## src/rtl/mem_lsu_if.sv

```systemverilog
// Request/response and data-RAM port bundle for the load/store unit.
// slave = the LSU's own view, master = the execute stage / RAM environment.
interface mem_lsu_if #(
    parameter int ADDR_WIDTH = 32,
    parameter int DATA_WIDTH = 32
);
    logic                  req_valid_i;
    logic                  req_ready_o;
    logic                  req_store_i;
    logic [1:0]            req_size_i;
    logic                  req_unsigned_i;
    logic [ADDR_WIDTH-1:0] req_addr_i;
    logic [DATA_WIDTH-1:0] req_wdata_i;
    logic                  resp_valid_o;
    logic [DATA_WIDTH-1:0] resp_rdata_o;
    logic                  resp_err_o;
    logic                  mem_en_o;
    logic [ADDR_WIDTH-1:0] mem_addr_o;
    logic [DATA_WIDTH-1:0] mem_wdata_o;
    logic [3:0]            mem_wr_mask_o;
    logic [DATA_WIDTH-1:0] mem_rdata_i;

    modport slave (
        input  req_valid_i, req_store_i, req_size_i, req_unsigned_i,
               req_addr_i, req_wdata_i, mem_rdata_i,
        output req_ready_o, resp_valid_o, resp_rdata_o, resp_err_o,
               mem_en_o, mem_addr_o, mem_wdata_o, mem_wr_mask_o
    );

    modport master (
        output req_valid_i, req_store_i, req_size_i, req_unsigned_i,
               req_addr_i, req_wdata_i, mem_rdata_i,
        input  req_ready_o, resp_valid_o, resp_rdata_o, resp_err_o,
               mem_en_o, mem_addr_o, mem_wdata_o, mem_wr_mask_o
    );
endinterface

```

## src/rtl/mem_lsu.sv

```systemverilog
// Single-transaction load/store initiator for the synchronous data RAM.
// Define LSU_MISALIGN_TRAP_EN to reject misaligned half/word accesses instead of aligning them.
module mem_lsu #(
    parameter int ADDR_WIDTH = 32,
    parameter int DATA_WIDTH = 32
) (
    input logic       clk,
    input logic       reset,
    mem_lsu_if.slave  bus
);
    typedef enum logic [1:0] {IDLE, ISSUE, WAIT, DONE} state_t;

    state_t                state, next_state;
    logic                  store_q, unsigned_q, err_q;
    logic [1:0]            size_q, off_q;
    logic [DATA_WIDTH-1:0] rdata_q;
    logic                  accept, illegal;
    logic [1:0]            off_in;
    logic [3:0]            mask_in;
    logic [DATA_WIDTH-1:0] wdata_in, load_ext;
    logic [7:0]            byte_lane;
    logic [15:0]           half_lane;

    assign accept = (state == IDLE) && bus.req_valid_i;
    assign off_in = bus.req_addr_i[1:0];

    always_comb begin
        illegal = (bus.req_size_i == 2'b11);
`ifdef LSU_MISALIGN_TRAP_EN
        if (bus.req_size_i == 2'b01 && off_in[0])
            illegal = 1'b1;
        if (bus.req_size_i == 2'b10 && off_in != 2'b00)
            illegal = 1'b1;
`endif
    end

    // Store lanes are replicated so the RAM only needs the byte mask to pick the target bytes.
    always_comb begin
        mask_in  = 4'b0000;
        wdata_in = '0;
        if (bus.req_store_i) begin
            case (bus.req_size_i)
                2'b00: begin
                    mask_in  = 4'b0001 << off_in;
                    wdata_in = {4{bus.req_wdata_i[7:0]}};
                end
                2'b01: begin
                    mask_in  = 4'b0011 << {off_in[1], 1'b0};
                    wdata_in = {2{bus.req_wdata_i[15:0]}};
                end
                2'b10: begin
                    mask_in  = 4'b1111;
                    wdata_in = bus.req_wdata_i;
                end
                default: begin
                    mask_in  = 4'b0000;
                    wdata_in = '0;
                end
            endcase
        end
    end

    always_comb begin
        byte_lane = bus.mem_rdata_i[8*off_q +: 8];
        half_lane = bus.mem_rdata_i[16*off_q[1] +: 16];
        case (size_q)
            2'b00:   load_ext = {{24{~unsigned_q & byte_lane[7]}}, byte_lane};
            2'b01:   load_ext = {{16{~unsigned_q & half_lane[15]}}, half_lane};
            2'b10:   load_ext = bus.mem_rdata_i;
            default: load_ext = '0;
        endcase
    end

    always_ff @(posedge clk) begin
        if (reset)
            state <= IDLE;
        else
            state <= next_state;
    end

    always_comb begin
        next_state = state;
        case (state)
            IDLE:    if (accept) next_state = illegal ? DONE : ISSUE;
            ISSUE:   next_state = store_q ? DONE : WAIT;
            WAIT:    next_state = DONE;
            DONE:    next_state = IDLE;
            default: next_state = IDLE;
        endcase
    end

    always_comb begin
        bus.req_ready_o  = (state == IDLE);
        bus.resp_valid_o = (state == DONE);
        bus.resp_err_o   = (state == DONE) && err_q;
        bus.resp_rdata_o = (state == DONE) ? rdata_q : '0;
    end

    // RAM port is loaded on the accept edge so the enable is seen for exactly the ISSUE cycle.
    always_ff @(posedge clk) begin
        if (reset) begin
            store_q           <= 1'b0;
            unsigned_q        <= 1'b0;
            size_q            <= 2'b00;
            off_q             <= 2'b00;
            err_q             <= 1'b0;
            rdata_q           <= '0;
            bus.mem_en_o      <= 1'b0;
            bus.mem_addr_o    <= '0;
            bus.mem_wdata_o   <= '0;
            bus.mem_wr_mask_o <= 4'b0000;
        end else begin
            bus.mem_en_o      <= 1'b0;
            bus.mem_addr_o    <= '0;
            bus.mem_wdata_o   <= '0;
            bus.mem_wr_mask_o <= 4'b0000;
            if (accept) begin
                store_q    <= bus.req_store_i;
                unsigned_q <= bus.req_unsigned_i;
                size_q     <= bus.req_size_i;
                off_q      <= off_in;
                err_q      <= illegal;
                rdata_q    <= '0;
                if (!illegal) begin
                    bus.mem_en_o      <= 1'b1;
                    bus.mem_addr_o    <= bus.req_addr_i;
                    bus.mem_wdata_o   <= wdata_in;
                    bus.mem_wr_mask_o <= mask_in;
                end
            end
            if (state == WAIT)
                rdata_q <= load_ext;
        end
    end
endmodule

```

## src/flat_wrapper.sv

```systemverilog
// flat-port wrapper written by rule: the top's interface ports become plain ports
module mem_lsu_flat 
#(
    parameter int ADDR_WIDTH = 32,
    parameter int DATA_WIDTH = 32
)
  (clk, reset, bus_req_valid_i, bus_req_store_i, bus_req_size_i, bus_req_unsigned_i, bus_req_addr_i, bus_req_wdata_i, bus_mem_rdata_i, bus_req_ready_o, bus_resp_valid_o, bus_resp_rdata_o, bus_resp_err_o, bus_mem_en_o, bus_mem_addr_o, bus_mem_wdata_o, bus_mem_wr_mask_o);
  mem_lsu_if #(.ADDR_WIDTH(ADDR_WIDTH), .DATA_WIDTH(DATA_WIDTH)) bus_i ();
  input logic clk;
  input logic reset;
  input wire logic [$bits(bus_i.req_valid_i)-1:0] bus_req_valid_i;
  input wire logic [$bits(bus_i.req_store_i)-1:0] bus_req_store_i;
  input wire logic [$bits(bus_i.req_size_i)-1:0] bus_req_size_i;
  input wire logic [$bits(bus_i.req_unsigned_i)-1:0] bus_req_unsigned_i;
  input wire logic [$bits(bus_i.req_addr_i)-1:0] bus_req_addr_i;
  input wire logic [$bits(bus_i.req_wdata_i)-1:0] bus_req_wdata_i;
  input wire logic [$bits(bus_i.mem_rdata_i)-1:0] bus_mem_rdata_i;
  output wire logic [$bits(bus_i.req_ready_o)-1:0] bus_req_ready_o;
  output wire logic [$bits(bus_i.resp_valid_o)-1:0] bus_resp_valid_o;
  output wire logic [$bits(bus_i.resp_rdata_o)-1:0] bus_resp_rdata_o;
  output wire logic [$bits(bus_i.resp_err_o)-1:0] bus_resp_err_o;
  output wire logic [$bits(bus_i.mem_en_o)-1:0] bus_mem_en_o;
  output wire logic [$bits(bus_i.mem_addr_o)-1:0] bus_mem_addr_o;
  output wire logic [$bits(bus_i.mem_wdata_o)-1:0] bus_mem_wdata_o;
  output wire logic [$bits(bus_i.mem_wr_mask_o)-1:0] bus_mem_wr_mask_o;
  assign bus_i.req_valid_i = bus_req_valid_i;
  assign bus_i.req_store_i = bus_req_store_i;
  assign bus_i.req_size_i = bus_req_size_i;
  assign bus_i.req_unsigned_i = bus_req_unsigned_i;
  assign bus_i.req_addr_i = bus_req_addr_i;
  assign bus_i.req_wdata_i = bus_req_wdata_i;
  assign bus_i.mem_rdata_i = bus_mem_rdata_i;
  assign bus_req_ready_o = bus_i.req_ready_o;
  assign bus_resp_valid_o = bus_i.resp_valid_o;
  assign bus_resp_rdata_o = bus_i.resp_rdata_o;
  assign bus_resp_err_o = bus_i.resp_err_o;
  assign bus_mem_en_o = bus_i.mem_en_o;
  assign bus_mem_addr_o = bus_i.mem_addr_o;
  assign bus_mem_wdata_o = bus_i.mem_wdata_o;
  assign bus_mem_wr_mask_o = bus_i.mem_wr_mask_o;
  mem_lsu #(.ADDR_WIDTH(ADDR_WIDTH), .DATA_WIDTH(DATA_WIDTH)) u_core (.clk(clk), .reset(reset), .bus(bus_i));
endmodule
```

## config.mk

```make
export PLATFORM = asap7
export DESIGN_NAME = mem_lsu_flat
export DESIGN_NICKNAME = d
export VERILOG_FILES = /design/src/rtl/mem_lsu_if.sv /design/src/rtl/mem_lsu.sv /design/src/flat_wrapper.sv
export SDC_FILE = /design/constraint.sdc
export NUM_CORES = 1
export LEC_CHECK = 0
export ABC_AREA = 1
export BUFFER_PORTS_ARGS = -buffer_cell BUFx2_ASAP7_75t_R
export CAP_MARGIN = 20
export CORE_MARGIN = 1
export CORE_UTILIZATION = 33
export CORNER = TC
export CTS_BUF_LIST = BUFx16f_ASAP7_75t_R
export CTS_CLUSTER_SIZE = 20
export DETAILED_ROUTE_END_ITERATION = 7
export SLEW_MARGIN = 5
export SYNTH_ARGS = -nofsm -noshare
export SYNTH_HDL_FRONTEND = slang
export SYNTH_SLANG_ARGS = --single-unit
```

## constraint.sdc

```tcl
# times in ps, capacitances in fF
create_clock -name clk -period 700 [get_ports clk]
set_input_delay 0 -clock clk [delete_from_list [all_inputs] [get_ports clk]]
set_output_delay 0 -clock clk [all_outputs]
set_load 0.5 [all_outputs]
```

### After elaboration in Yosys (flattened, before gate mapping)

Index checks and enable logic that the tools add are counted.

| cells by class | value |
|---|---|
| shift operators | 4 |
| reduce and logical (&&, ||, !) cells | 9 |
| bitwise logic cells | 5 |
| muxes and demuxes | 11 |
| equality and inequality tests | 9 |

Operators with widths:

| operator | count |
|---|---|
| $pmux 32 s3 | 2 |
| $mux 32 | 3 |
| $shiftx 32x6->16 | 1 |
| $shiftx 32x6->8 | 1 |
| $pmux 4 s3 | 1 |
| $eq 2x2->1 const B | 5 |
| $pmux 2 s4 | 1 |
| $eq 2x1->1 const B | 3 |
| $logic_not 2->1 | 3 |
| $mux 2 | 2 |
| $reduce_or 4->1 | 1 |
| $shl 1x2->4 const A | 1 |
| $shl 2x2->4 const A | 1 |
| $not 1->1 | 3 |
| $reduce_or 3->1 | 1 |
| $and 1x1->1 | 2 |
| $logic_and 1x1->1 | 2 |
| $mux 1 | 2 |
| $ne 2x1->1 const B | 1 |
| $reduce_bool 2->1 | 1 |
| $reduce_or 2->1 | 1 |

| storage, ports and cells | value |
|---|---|
| flip-flop bits (word level) | 110 |

### Longest topological paths before layout

Gate-level depths: netlist of the first run.

| logic depth | value |
|---|---|
| depth after elaboration | 4 |
| depth in mapped cells | 9 |
| gate-level depth less buffers | 7 |

### Worst setup path before layout of the first run

Ideal clock, no wire load.

| path | value |
|---|---|
| path type | register to register |
| from | register u_core.off_q[1] |
| to | register u_core.rdata_q[10] |
| stages on the path, launching flop included | 10 |
| setup time | 21.5 ps |
| period minus slack after synthesis | 241.6 ps |
| buffers on the path | 2 |
| setup slack | 458.4 ps |
| arrival time | 220.1 ps |
| path through | DFFHQNx1 -> BUFx12f -> INVx8 -> NAND2x2 -> NAND2x2 -> NAND2x2 -> AOI21x1 -> BUFx6f -> OAI21x1 -> AOI21x1 |

| on the way | value |
|---|---|
| longest elaborated chain between the ends | 4 |
| elaborated cells between the ends (all ways) | 5 |
| those cells by class | shift: 2; mux: 2; bitwise: 1 |

Ends and longest elaborated chain:

| what | RTL line | text |
|---|---|---|
| start: declaration | mem_lsu.sv:15 | `logic [1:0] size_q, off_q;` |
| start signal: assignment | mem_lsu.sv:121 | `off_q <= off_in;` |
| $shiftx 32x6->8 | mem_lsu.sv:64 | `byte_lane = bus.mem_rdata_i[8*off_q +: 8];` |
| $and 1x1->1 | mem_lsu.sv:67 | `2'b00: load_ext = {{24{~unsigned_q & byte_lane[7]}}, byte_lane};` |
| $pmux 32 s3 (*) | mem_lsu.sv:66 | `case (size_q)` |
| $mux 32 (*) | mem_lsu.sv:131 | `if (state == WAIT)` |
| end signal: assignment | mem_lsu.sv:132 | `rdata_q <= load_ext;` |
| end: declaration | mem_lsu.sv:16 | `logic [DATA_WIDTH-1:0] rdata_q;` |

Mark *: on every way between the ends. The rest lies on a longest branch, timed or not.
A chain may end at the register's enable or synchronous reset.

### Worst setup path in the final report of the first run

| path | value |
|---|---|
| from | register u_core.size_q[1] |
| to | register u_core.rdata_q[22] |

| on the way | value |
|---|---|
| longest elaborated chain between the ends | 3 |
| elaborated cells between the ends (all ways) | 5 |
| those cells by class | eq/ne: 2; mux: 2; reduce/logical: 1 |

Ends and longest elaborated chain:

| what | RTL line | text |
|---|---|---|
| start: declaration | mem_lsu.sv:15 |  |
| start signal: assignment | mem_lsu.sv:120 | `size_q <= bus.req_size_i;` |
| $eq 2x2->1, or another cell as far along | mem_lsu.sv:66 |  |
| $pmux 32 s3 (*) | mem_lsu.sv:66 |  |
| $mux 32 (*) | mem_lsu.sv:131 |  |

Marks and branches as above.

==> qor.txt, run 1 <==
total of max-cap violations -> 0
Starting Density -> 33.5%
drt pass-1 iters -> 4
hold_ws -> -1.89 ps
violations in the final reports -> hold timing
GRT Util Overall -> 7.92%
DP HPWL -> 1.43 mm
synth warn -> 1
skew final -> 3.73 ps
die height -> 17.6 µm
H-tree depth -> 3
ANT nets after route -> 0
P&R area growth vs syn -> 37.0%
CP arrival -> 422 ps
multi-input gate area in the final layout -> 37.5 µm²
first-pass GRT wire length -> 3.12 mm
Critical Path Sink Type -> register
Seq/Total Area, Yosys -> 40.0%
DR vias -> 6,520
DR WL/cell -> 1.80 µm
DRT M2 WL -> 719 µm
FP Rows -> 57
vias per inst -> 5.84
setup TNS -> 0 ps
DIE AREA -> 309 µm²
Synth Register Bits -> 110
Num CTS Buffers -> 9
syn_area_per_cell -> 0.118 µm²
worst hold path type -> in -> reg
CTS tree -> done
startpoint types -> register
share of cells above drive strength 1 -> 46.9%
vias in the first global route -> 6,464
Worst Tran Pin Value -> 235 ps
critical path class -> reg -> reg
CTS root buf -> BUFx16f
commonest non-fill, non-tap cell in the layout -> BUFx2
Remaining DRCs -> 0
fmax -> 2540 MHz
RSZ-0062 raised after global routing -> false
most frequent cells in the layout -> 342 x BUFx2, 149 x INVx1, 110 x DFFHQNx1, 83 x AND2x2, 64 x OAI21x1
status -> finished with violations
I/O pins -> 207
final worst path period need -> 393 ps
Slew HR -> 26.5%
final period utilization -> 56.2%
Hold Fails Final Rpt -> 1
Worst Path Required -> 729 ps
crit path max fanout -> 32
Post-CTS Setup Inserts -> 0
global route overflow -> 0
clock slew at reported path FFs -> 19 ps
n_diodes -> 0
clock tree buffer depth -> 2
Synthesized Nets -> 785
Yosys cell types -> 24
# port buffers -> 206
setup violators final -> 0
die width -> 17.6 µm
Peak VDD IR -> 1920 µV
M4 Routed Length -> 294 µm
nets@finish -> 1,100
max layer used -> M5
Placer Congestion -> 0.569
final slew viol count -> 0
DRT iter0 DRCs -> 130
FF/Latch Area -> 32.1 µm²
Clock Latency Late Sink -> 50 ps
Leakage -> 104 nW
synthesized area -> 80.2 µm²
core box area -> 239 µm²
Pwr Density -> 4530 nW/µm²
M3 wire length -> 895 µm
final wirelength -> 2.01 mm
Cells after Synth -> 682
number of fill cells in the layout -> 1,232
Num Clock Sinks -> 110
pin count of the biggest net entering global routing -> 51
-- area by class of cell --
| cell class | instances | area share (%) |
|---|---|---|
| Clock buffer | 9 | 2.63 |
| Clock inverter | 7 | 1.80 |
| Inverter | 151 | 6.12 |
| Multi-Input combinational cell | 379 | 34.1 |
| Sequential cell | 110 | 29.2 |
| Tap cell | 114 | 3.03 |
| Timing Repair Buffer | 346 | 23.1 |
-- metrics by stage --
stage               setup slack (ps)  util, %  total power [mW]  cell area (µm²)  instances
detailed placement               319     39.7             0.308             95.1        964
finish                           307     45.9             0.498              110       1116
CTS                              309     45.9             0.501              110       1116
global placement                 310     39.6             0.306             94.8        962
floorplan                        458        -             0.290             80.2        682
global route                     291     45.9             0.512              110       1116
-- power breakdown --
group | internal, mW | switching [mW] | leakage [nW] | total [mW]
logic | 0.0476 | 0.0612 | 73.8 | 0.109
registers | 0.200 | 0.00487 | 24.3 | 0.205
clock network | 0.0976 | 0.0864 | 5.88 | 0.184
total | 0.345 | 0.152 | 104 | 0.498
-- registers in the layout (all words and copies together), names as in the netlist --
register	cells
u_core.bus.mem_wdata_o	32
u_core.size_q	2
u_core.bus.mem_wr_mask_o	4
u_core.off_q	2
u_core.store_q	1
u_core.state	2
u_core.bus.mem_en_o	1
u_core.unsigned_q	1
u_core.err_q	1
u_core.bus.mem_addr_o	32
u_core.rdata_q	32
-- logic make-up after synthesis --
logic type             Yosys count  synth area share (%)
AOI/OAI and AO/OA              167                  23.2
buffers and inverters          193                  13.3
DFF                            110                  40.0
and+or+nand+nor                212                  23.5
-- layer usage --
metal / track usage [%] / vias to the layer above
M3: 14.8 / 409
M6: 0 / 0
M7: 0 / -
M1: - / 2726
M4: 5.31 / 109
M5: 2.52 / 0
M2: 16.4 / 3276
-- final timing paths --
kind                                            to               start  depth (start not counted)  slack (ps)
worst max-delay path            u_core.rdata_q[22]    u_core.size_q[1]                          6         307
worst min-delay path             u_core.rdata_q[4]  bus_mem_rdata_i[4]                          5          -2
worst max register to register  u_core.rdata_q[22]    u_core.size_q[1]                          6         307
worst min register to register   u_core.rdata_q[9]   u_core.rdata_q[9]                          3          69
-- cell usage after synthesis, drive strengths merged --
library cell / number / area [µm²]
AO22: 16 / 2.10
AOI21: 40 / 4.67
AND2: 83 / 7.26
BUF: 42 / 3.97
OAI21: 64 / 7.46
NAND2: 58 / 5.31
DFFHQN: 110 / 32.1
OR3: 30 / 2.62
INV: 151 / 6.72
OA21: 16 / 1.63
AND3: 24 / 2.10
OA211: 1 / 0.117
NOR2: 16 / 1.46
AO21: 30 / 2.62
AND4: 1 / 0.102
-- repair_timing --
action	4_1_cts	5_1_grt
hold endpoints to repair	76	0
setup endpoints to repair	0	0
resized for setup	0	0
hold buffers	136	0
-- worst max-delay path, stage by stage, from the launching register on --
cell and delay, ps:
DFFHQNx1 141, INVx1 57, NOR2x1 37, OAI21x1 71
OAI21x1 31, OAI21x1 14, AOI21x1 17
No activity file was read; power rests on OpenSTA's default activity.
==> run 2: changes to the inputs <==
- clock period: 700 -> 320 ps (I/O delays scaled with it)
==> run 2 against run 1 <==
Net effect:
- the run now ends clean
- total power increased by 120%
- final cell count is 0.81% higher
- worst setup slack worse by 270 ps
- non-clock buffer count increased by 9
- fmax grew 40%
- via count decreased by 0.71%
- sequential power up 120%
- flip-flop and latch count did not move
- core utilization grew 0.27 points
- count of clock-buffer cells in the layout unchanged
- first-iteration DRC count shrank 8.5%
- die area did not move
- critical endpoint is now u_core.bus.mem_wdata_o[7]
- largest cell class unchanged
==> qor.txt, run 2 (same netlist as run 1, synthesis figures left out) <==
status -> complete, no violations
slowest CP cell -> DFFHQNx1
final slew viol count -> 0 (unchanged)
DR vias -> 6,474 (-0.71%)
DIE AREA -> 309 µm² (unchanged)
clock tree buffer depth -> 2 (unchanged)
core box area -> 239 µm² (unchanged)
RSZ-0062 raised after global routing -> false
Placer Congestion -> 0.577 (+1.5%)
fin worst setup slack -> 39.9 ps (-267 ps)
setup TNS -> 0 ps (unchanged)
DRT iter0 DRCs -> 119 (-8.5%)
P&R area growth vs syn -> 37.8%
Leakage -> 106 nW (+1.6%)
vias in the first global route -> 6,493 (+0.45%)
cell mode on critical path -> AND3x1
CP arrival -> 317 ps (-105 ps)
# port buffers -> 206 (unchanged)
worst hold path type -> in -> reg
Critical Path Stages -> 6 (unchanged)
Worst Path Required -> 357 ps (-372 ps)
CTS tree -> done
Pwr Density -> 9840 nW/µm² (+120%)
Critical Path Sink Type -> register
Regs by FF count -> u_core.bus.mem_addr_o x32, u_core.bus.mem_wdata_o x32, u_core.rdata_q x32
I/O pins -> 207 (unchanged)
die width -> 17.6 µm (unchanged)
total of max-cap violations -> 0 (unchanged)
flop2flop setup slack -> 40 ps (-267 ps)
Remaining DRCs -> 0 (unchanged)
largest stage delay on the critical path -> 70 ps (-71 ps)
Starting Density -> 33.5% (unchanged)
fmax -> 3570 MHz (+40%)
Hold Fails Final Rpt -> 0 (-1)
die height -> 17.6 µm (unchanged)
Top delay family on crit path -> simple AND/OR/NAND/NOR gates
crit path from -> u_core.state[1]
R2R cell count -> 6 (unchanged)
Bufs and invs on worst path -> 2 (+1)
Clock Latency Late Sink -> 49 ps (about the same)
startpoint types -> register
n_diodes -> 0 (unchanged)
fin cells -> 1,125 (+0.81%)
share of cells above drive strength 1 -> 47.4% (+0.47 points)
setup violators final -> 0 (unchanged)
Worst Setup EP -> u_core.bus.mem_wdata_o[7]
Cell Chain, Critical Path -> AND3x1, NAND2x2, NOR2x2, BUFx6f, AND3x1, BUFx2
crit path max fanout -> 49 (+53%)
Peak VDD IR -> 4230 µV (+120%)
most frequent cells in the layout -> 341 x BUFx2, 149 x INVx1, 110 x DFFHQNx1, 83 x AND2x2, 64 x OAI21x1
worst hold path cell count -> 4 (-1)
skew final -> 3.35 ps (-0.386 ps)
commonest non-fill, non-tap cell in the layout -> BUFx2
Post-CTS Setup Inserts -> 0 (unchanged)
final worst path period need -> 280 ps (-113 ps)
DR WL/cell -> 1.79 µm (-1.0%)
critical path class -> reg -> reg
Place WS -> 57.1 ps (-262 ps)
start of the worst register-to-register path -> u_core.state[1]
DP HPWL -> 1.46 mm (+1.9%)
H-tree depth -> 3 (unchanged)
final period utilization -> 87.5% (+31 points)
placed cells -> 974 (+1.0%)
nets@finish -> 1,109 (+0.82%)
GRT Util Overall -> 7.96% (+0.037 points)
reg2reg end -> u_core.bus.mem_wdata_o[7]
Num CTS Buffers -> 9 (unchanged)
clock slew at reported path FFs -> 18 ps (about the same)
vias per inst -> 5.75 (-1.5%)
final wirelength -> 2.01 mm (-0.20%)
Worst Tran Pin Value -> 147 ps (-87.8 ps)
Slew HR -> 53.9% (+27 points)
first-pass GRT wire length -> 3.11 mm (-0.19%)
global route overflow -> 0 (unchanged)
CTS root buf -> BUFx16f
hold_ws -> 1.17 ps (+3.06 ps)
pin count of the biggest net entering global routing -> 50 (-2.0%)
ANT nets after route -> 0 (unchanged)
FP Rows -> 57 (unchanged)
drt pass-1 iters -> 3 (-1)
Num Clock Sinks -> 110 (unchanged)
-- run 2: cell type report --
cell class / instances / area (µm²)
inverter: 151 / 6.72
clock buffer: 9 / 2.89
timing repair buffer: 355 / 26.4
sequential: 110 / 32.1
fill: 1247 / 129
multi-input combinational: 379 / 37.5
clock inverter: 7 / 1.65
tap: 114 / 3.32
-- run 2: stage by stage --
stage	util, %	instance area (µm²)	total power, mW
final	46.2	111	1.09
after detailed placement	40.2	96.1	0.677
after global placement	40.2	96.1	0.677
after CTS	46.2	111	1.09
after floorplan	-	80.2	0.633
after global routing	46.2	111	1.12
-- run 2: worst min-delay path: cells and delay by family --
| family | cells | cell delay [ps] |
|---|---|---|
| buffers and inverters | 3 | 49 |
| AND/OR/NAND/NOR | 1 | 19 |
-- run 2: worst min path at each step --
stage | from | to | slack [ps]
2_1_floorplan | bus_req_wdata_i[0] | u_core.bus.mem_wdata_o[0] | 3
3_3_place_gp | bus_req_addr_i[8] | u_core.bus.mem_addr_o[8] | 24
3_5_place_dp | bus_req_addr_i[2] | u_core.bus.mem_addr_o[2] | 24
4_1_cts | bus_req_addr_i[2] | u_core.bus.mem_addr_o[2] | 0.01
5_1_grt | bus_req_addr_i[8] | u_core.bus.mem_addr_o[8] | 1
6_report | bus_req_addr_i[8] | u_core.bus.mem_addr_o[8] | 1
-- run 2: routing by layer --
layer  track usage, %  vias up  routed length [µm]
M2               16.8     3236                 748
M4               5.06      100                 274
M7                  0        -                   0
M3               15.0      392                 895
M5               2.42        2                  90
M6                  0        0                   0
M1                  -     2744                   -
-- run 2: repair_timing --
action	in CTS	in global routing
hold buffers	135	0
resized for setup	0	0
hold endpoints to repair	76	0
-- run 2: report_power, final --
group | switching (mW) | internal (mW)
registers | 0.00858 | 0.438
clock network | 0.186 | 0.212
logic | 0.137 | 0.106
total | 0.331 | 0.756
==> run 3: changes to the inputs <==
- CELL_PAD_IN_SITES_DETAIL_PLACEMENT: unset -> 0
- CELL_PAD_IN_SITES_GLOBAL_PLACEMENT: unset -> 2
- CORE_UTILIZATION: 33 -> 28
- PLACE_DENSITY_LB_ADDON: unset -> 0.1
==> run 3 against run 2 <==
Net effect:
- die area is 16% higher
- register-to-register slack got worse by 3 ps
- clock power is essentially flat
- via count increased by 2.4%
- final cell count up 2.0%
- worst setup slack lost 3.3 ps
- flip-flop and latch count unchanged
- sequential share of layout area down 0.36 points
- combinational power is 2% higher
- routed wire length rose by 7.7%
- clock skew grew 1.2 ps
- critical path type unchanged
==> qor.txt, run 3 (same netlist as run 1, synthesis figures left out) <==
status -> complete, no violations
busiest grt layer -> M2
Pwr Density -> 9750 nW/µm² (-0.95%)
GRT M4 Usage -> 2.24% (-2.8 points)
clock tree buffer depth -> 2 (unchanged)
final wirelength -> 2.16 mm (+7.7%)
Post-CTS Setup Inserts -> 0 (unchanged)
final period utilization -> 88.6% (+1.0 points)
share of cells above drive strength 1 -> 48.0% (+0.67 points)
I/O pins -> 207 (unchanged)
ANT nets after route -> 0 (unchanged)
CTS tree -> done
vias in the first global route -> 6,680 (+2.9%)
FP Rows -> 62 (+8.8%)
pin count of the biggest net entering global routing -> 49 (-2.0%)
number of fill cells in the layout -> 1,490 (+19%)
worst hold path type -> in -> reg
Worst Path Required -> 358 ps (about the same)
fmax -> 3530 MHz (-1.1%)
GRT Util Overall -> 7.40% (-0.56 points)
flop2flop setup slack -> 37 ps (-3 ps)
first-pass GRT wire length -> 3.36 mm (+8.0%)
start of the worst register-to-register path -> u_core.state[1]
DR vias -> 6,631 (+2.4%)
Starting Density -> 28.4% (-5.1 points)
worst hold endpoint -> u_core.bus.mem_addr_o[25]
Regs by FF count -> u_core.bus.mem_addr_o x32, u_core.bus.mem_wdata_o x32, u_core.rdata_q x32
Global Route M2 Usage -> 16.2% (-0.58 points)
placed cells -> 984 (+1.0%)
final slew viol count -> 0 (unchanged)
vias per inst -> 5.78 (+0.37%)
P&R area growth vs syn -> 39.5%
clock slew at reported path FFs -> 20 ps (about the same)
nets@finish -> 1,122 (+1.2%)
commonest non-fill, non-tap cell in the layout -> BUFx2
n_diodes -> 0 (unchanged)
CTS root buf -> BUFx16f
core box area -> 282 µm² (+18%)
worst hold path cell count -> 4 (unchanged)
DRT iter0 DRCs -> 82 (-31%)
Hold Fails Final Rpt -> 0 (unchanged)
DIE AREA -> 358 µm² (+16%)
Num CTS Buffers -> 9 (unchanged)
Leakage -> 106 nW (+0.76%)
CP arrival -> 321 ps (+4 ps)
Slew HR -> 52.9% (-1.0 points)
critical path class -> reg -> reg
Critical Path Sink Type -> register
most frequent cells in the layout -> 354 x BUFx2, 149 x INVx1, 110 x DFFHQNx1, 83 x AND2x2, 64 x OAI21x1
setup TNS -> 0 ps (unchanged)
die height -> 18.9 µm (+7.6%)
M3 wire length -> 994 µm (+11%)
drt pass-1 iters -> 3 (unchanged)
startpoint types -> register
final core occ -> 39.7% (-6.5 points)
Num Clock Sinks -> 110 (unchanged)
fin cells -> 1,148 (+2.0%)
DRT M2 WL -> 899 µm (+20%)
setup violators final -> 0 (unchanged)
# port buffers -> 206 (unchanged)
Peak VDD IR -> 3890 µV (-8.0%)
HP Start -> bus_req_addr_i[25]
die width -> 18.9 µm (+7.6%)
final worst path period need -> 283 ps (+3.25 ps)
skew final -> 4.54 ps (+1.20 ps)
Worst Tran Pin Value -> 151 ps (+3.35 ps)
R2R cell count -> 6 (unchanged)
Placer Congestion -> 0.547 (-5.2%)
M3 Use GR -> 14.5% (-0.48 points)
RSZ-0062 raised after global routing -> false
crit path max fanout -> 48 (-2.0%)
reg2reg end -> u_core.bus.mem_wdata_o[19]
Clock Latency Late Sink -> 50 ps (about the same)
H-tree depth -> 3 (unchanged)
M4 Routed Length -> 126 µm (-54%)
DP HPWL -> 1.63 mm (+12%)
global route overflow -> 0 (unchanged)
Remaining DRCs -> 0 (unchanged)
DR WL/cell -> 1.88 µm (+5.5%)
total of max-cap violations -> 0 (unchanged)
[run 3: stage by stage]
step	power, mW	hold WS [ps]	worst slack [ps]	cell area [µm²]
floorplan	0.633	3.26	78.4	80.2
global placement	0.679	23.9	54.3	96.4
detailed placement	0.680	23.6	51.1	96.4
CTS	1.10	0.0630	43.3	111
global route	1.12	-0.0981	29.5	112
finish	1.09	0.815	36.6	112
[run 3: worst max-delay path, cell delays in order, from the launching register on]
cell and delay, ps:
DFFHQNx1 71, AND3x1 60, NAND2x2 20, NOR2x2 16, BUFx6f 27, AND3x1 36, BUFx2 18
[run 3: area by class of cell]
| class | instances | area [µm²] | share of cell area (%) |
|---|---|---|---|
| timing repair buffer | 368 | 27.3 | 24.4 |
| multi-input combinational | 379 | 37.5 | 33.5 |
| inverter | 151 | 6.72 | 6.01 |
| sequential | 110 | 32.1 | 28.7 |
| tap | 124 | 3.62 | 3.23 |
| clock inverter | 7 | 1.85 | 1.65 |
| clock buffer | 9 | 2.89 | 2.58 |
[run 3: what timing repair did]
item | CTS | global route
hold endpoints to repair | 79 | 9
hold buffers | 139 | 9
gates resized for setup | 0 | 0
[run 3: where the power goes]
part           internal (mW)  switching (mW)  total, mW
clock                  0.212           0.186      0.398
sequential             0.438         0.00861      0.446
combinational          0.108           0.139      0.247
total                  0.758           0.333       1.09
[run 3: worst max-delay path by stage]
stage | from | to | slack (ps) | cells after the start
floorplan | u_core.off_q[1] | u_core.rdata_q[10] | 78 | 9
global placement | u_core.off_q[1] | u_core.rdata_q[22] | 54 | 8
detailed placement | u_core.off_q[1] | u_core.rdata_q[21] | 51 | 8
CTS | u_core.off_q[1] | u_core.rdata_q[21] | 43 | 8
global route | u_core.state[1] | u_core.bus.mem_wdata_o[3] | 30 | 6
finish | u_core.state[1] | u_core.bus.mem_wdata_o[19] | 37 | 6
[run 3: per-layer routing]
metal	part of all wire (%)	up-vias
M2	42	3396
M5	6.6	0
M6	0	0
M3	46	324
M7	0	-
M1	-	2770
M4	5.8	141
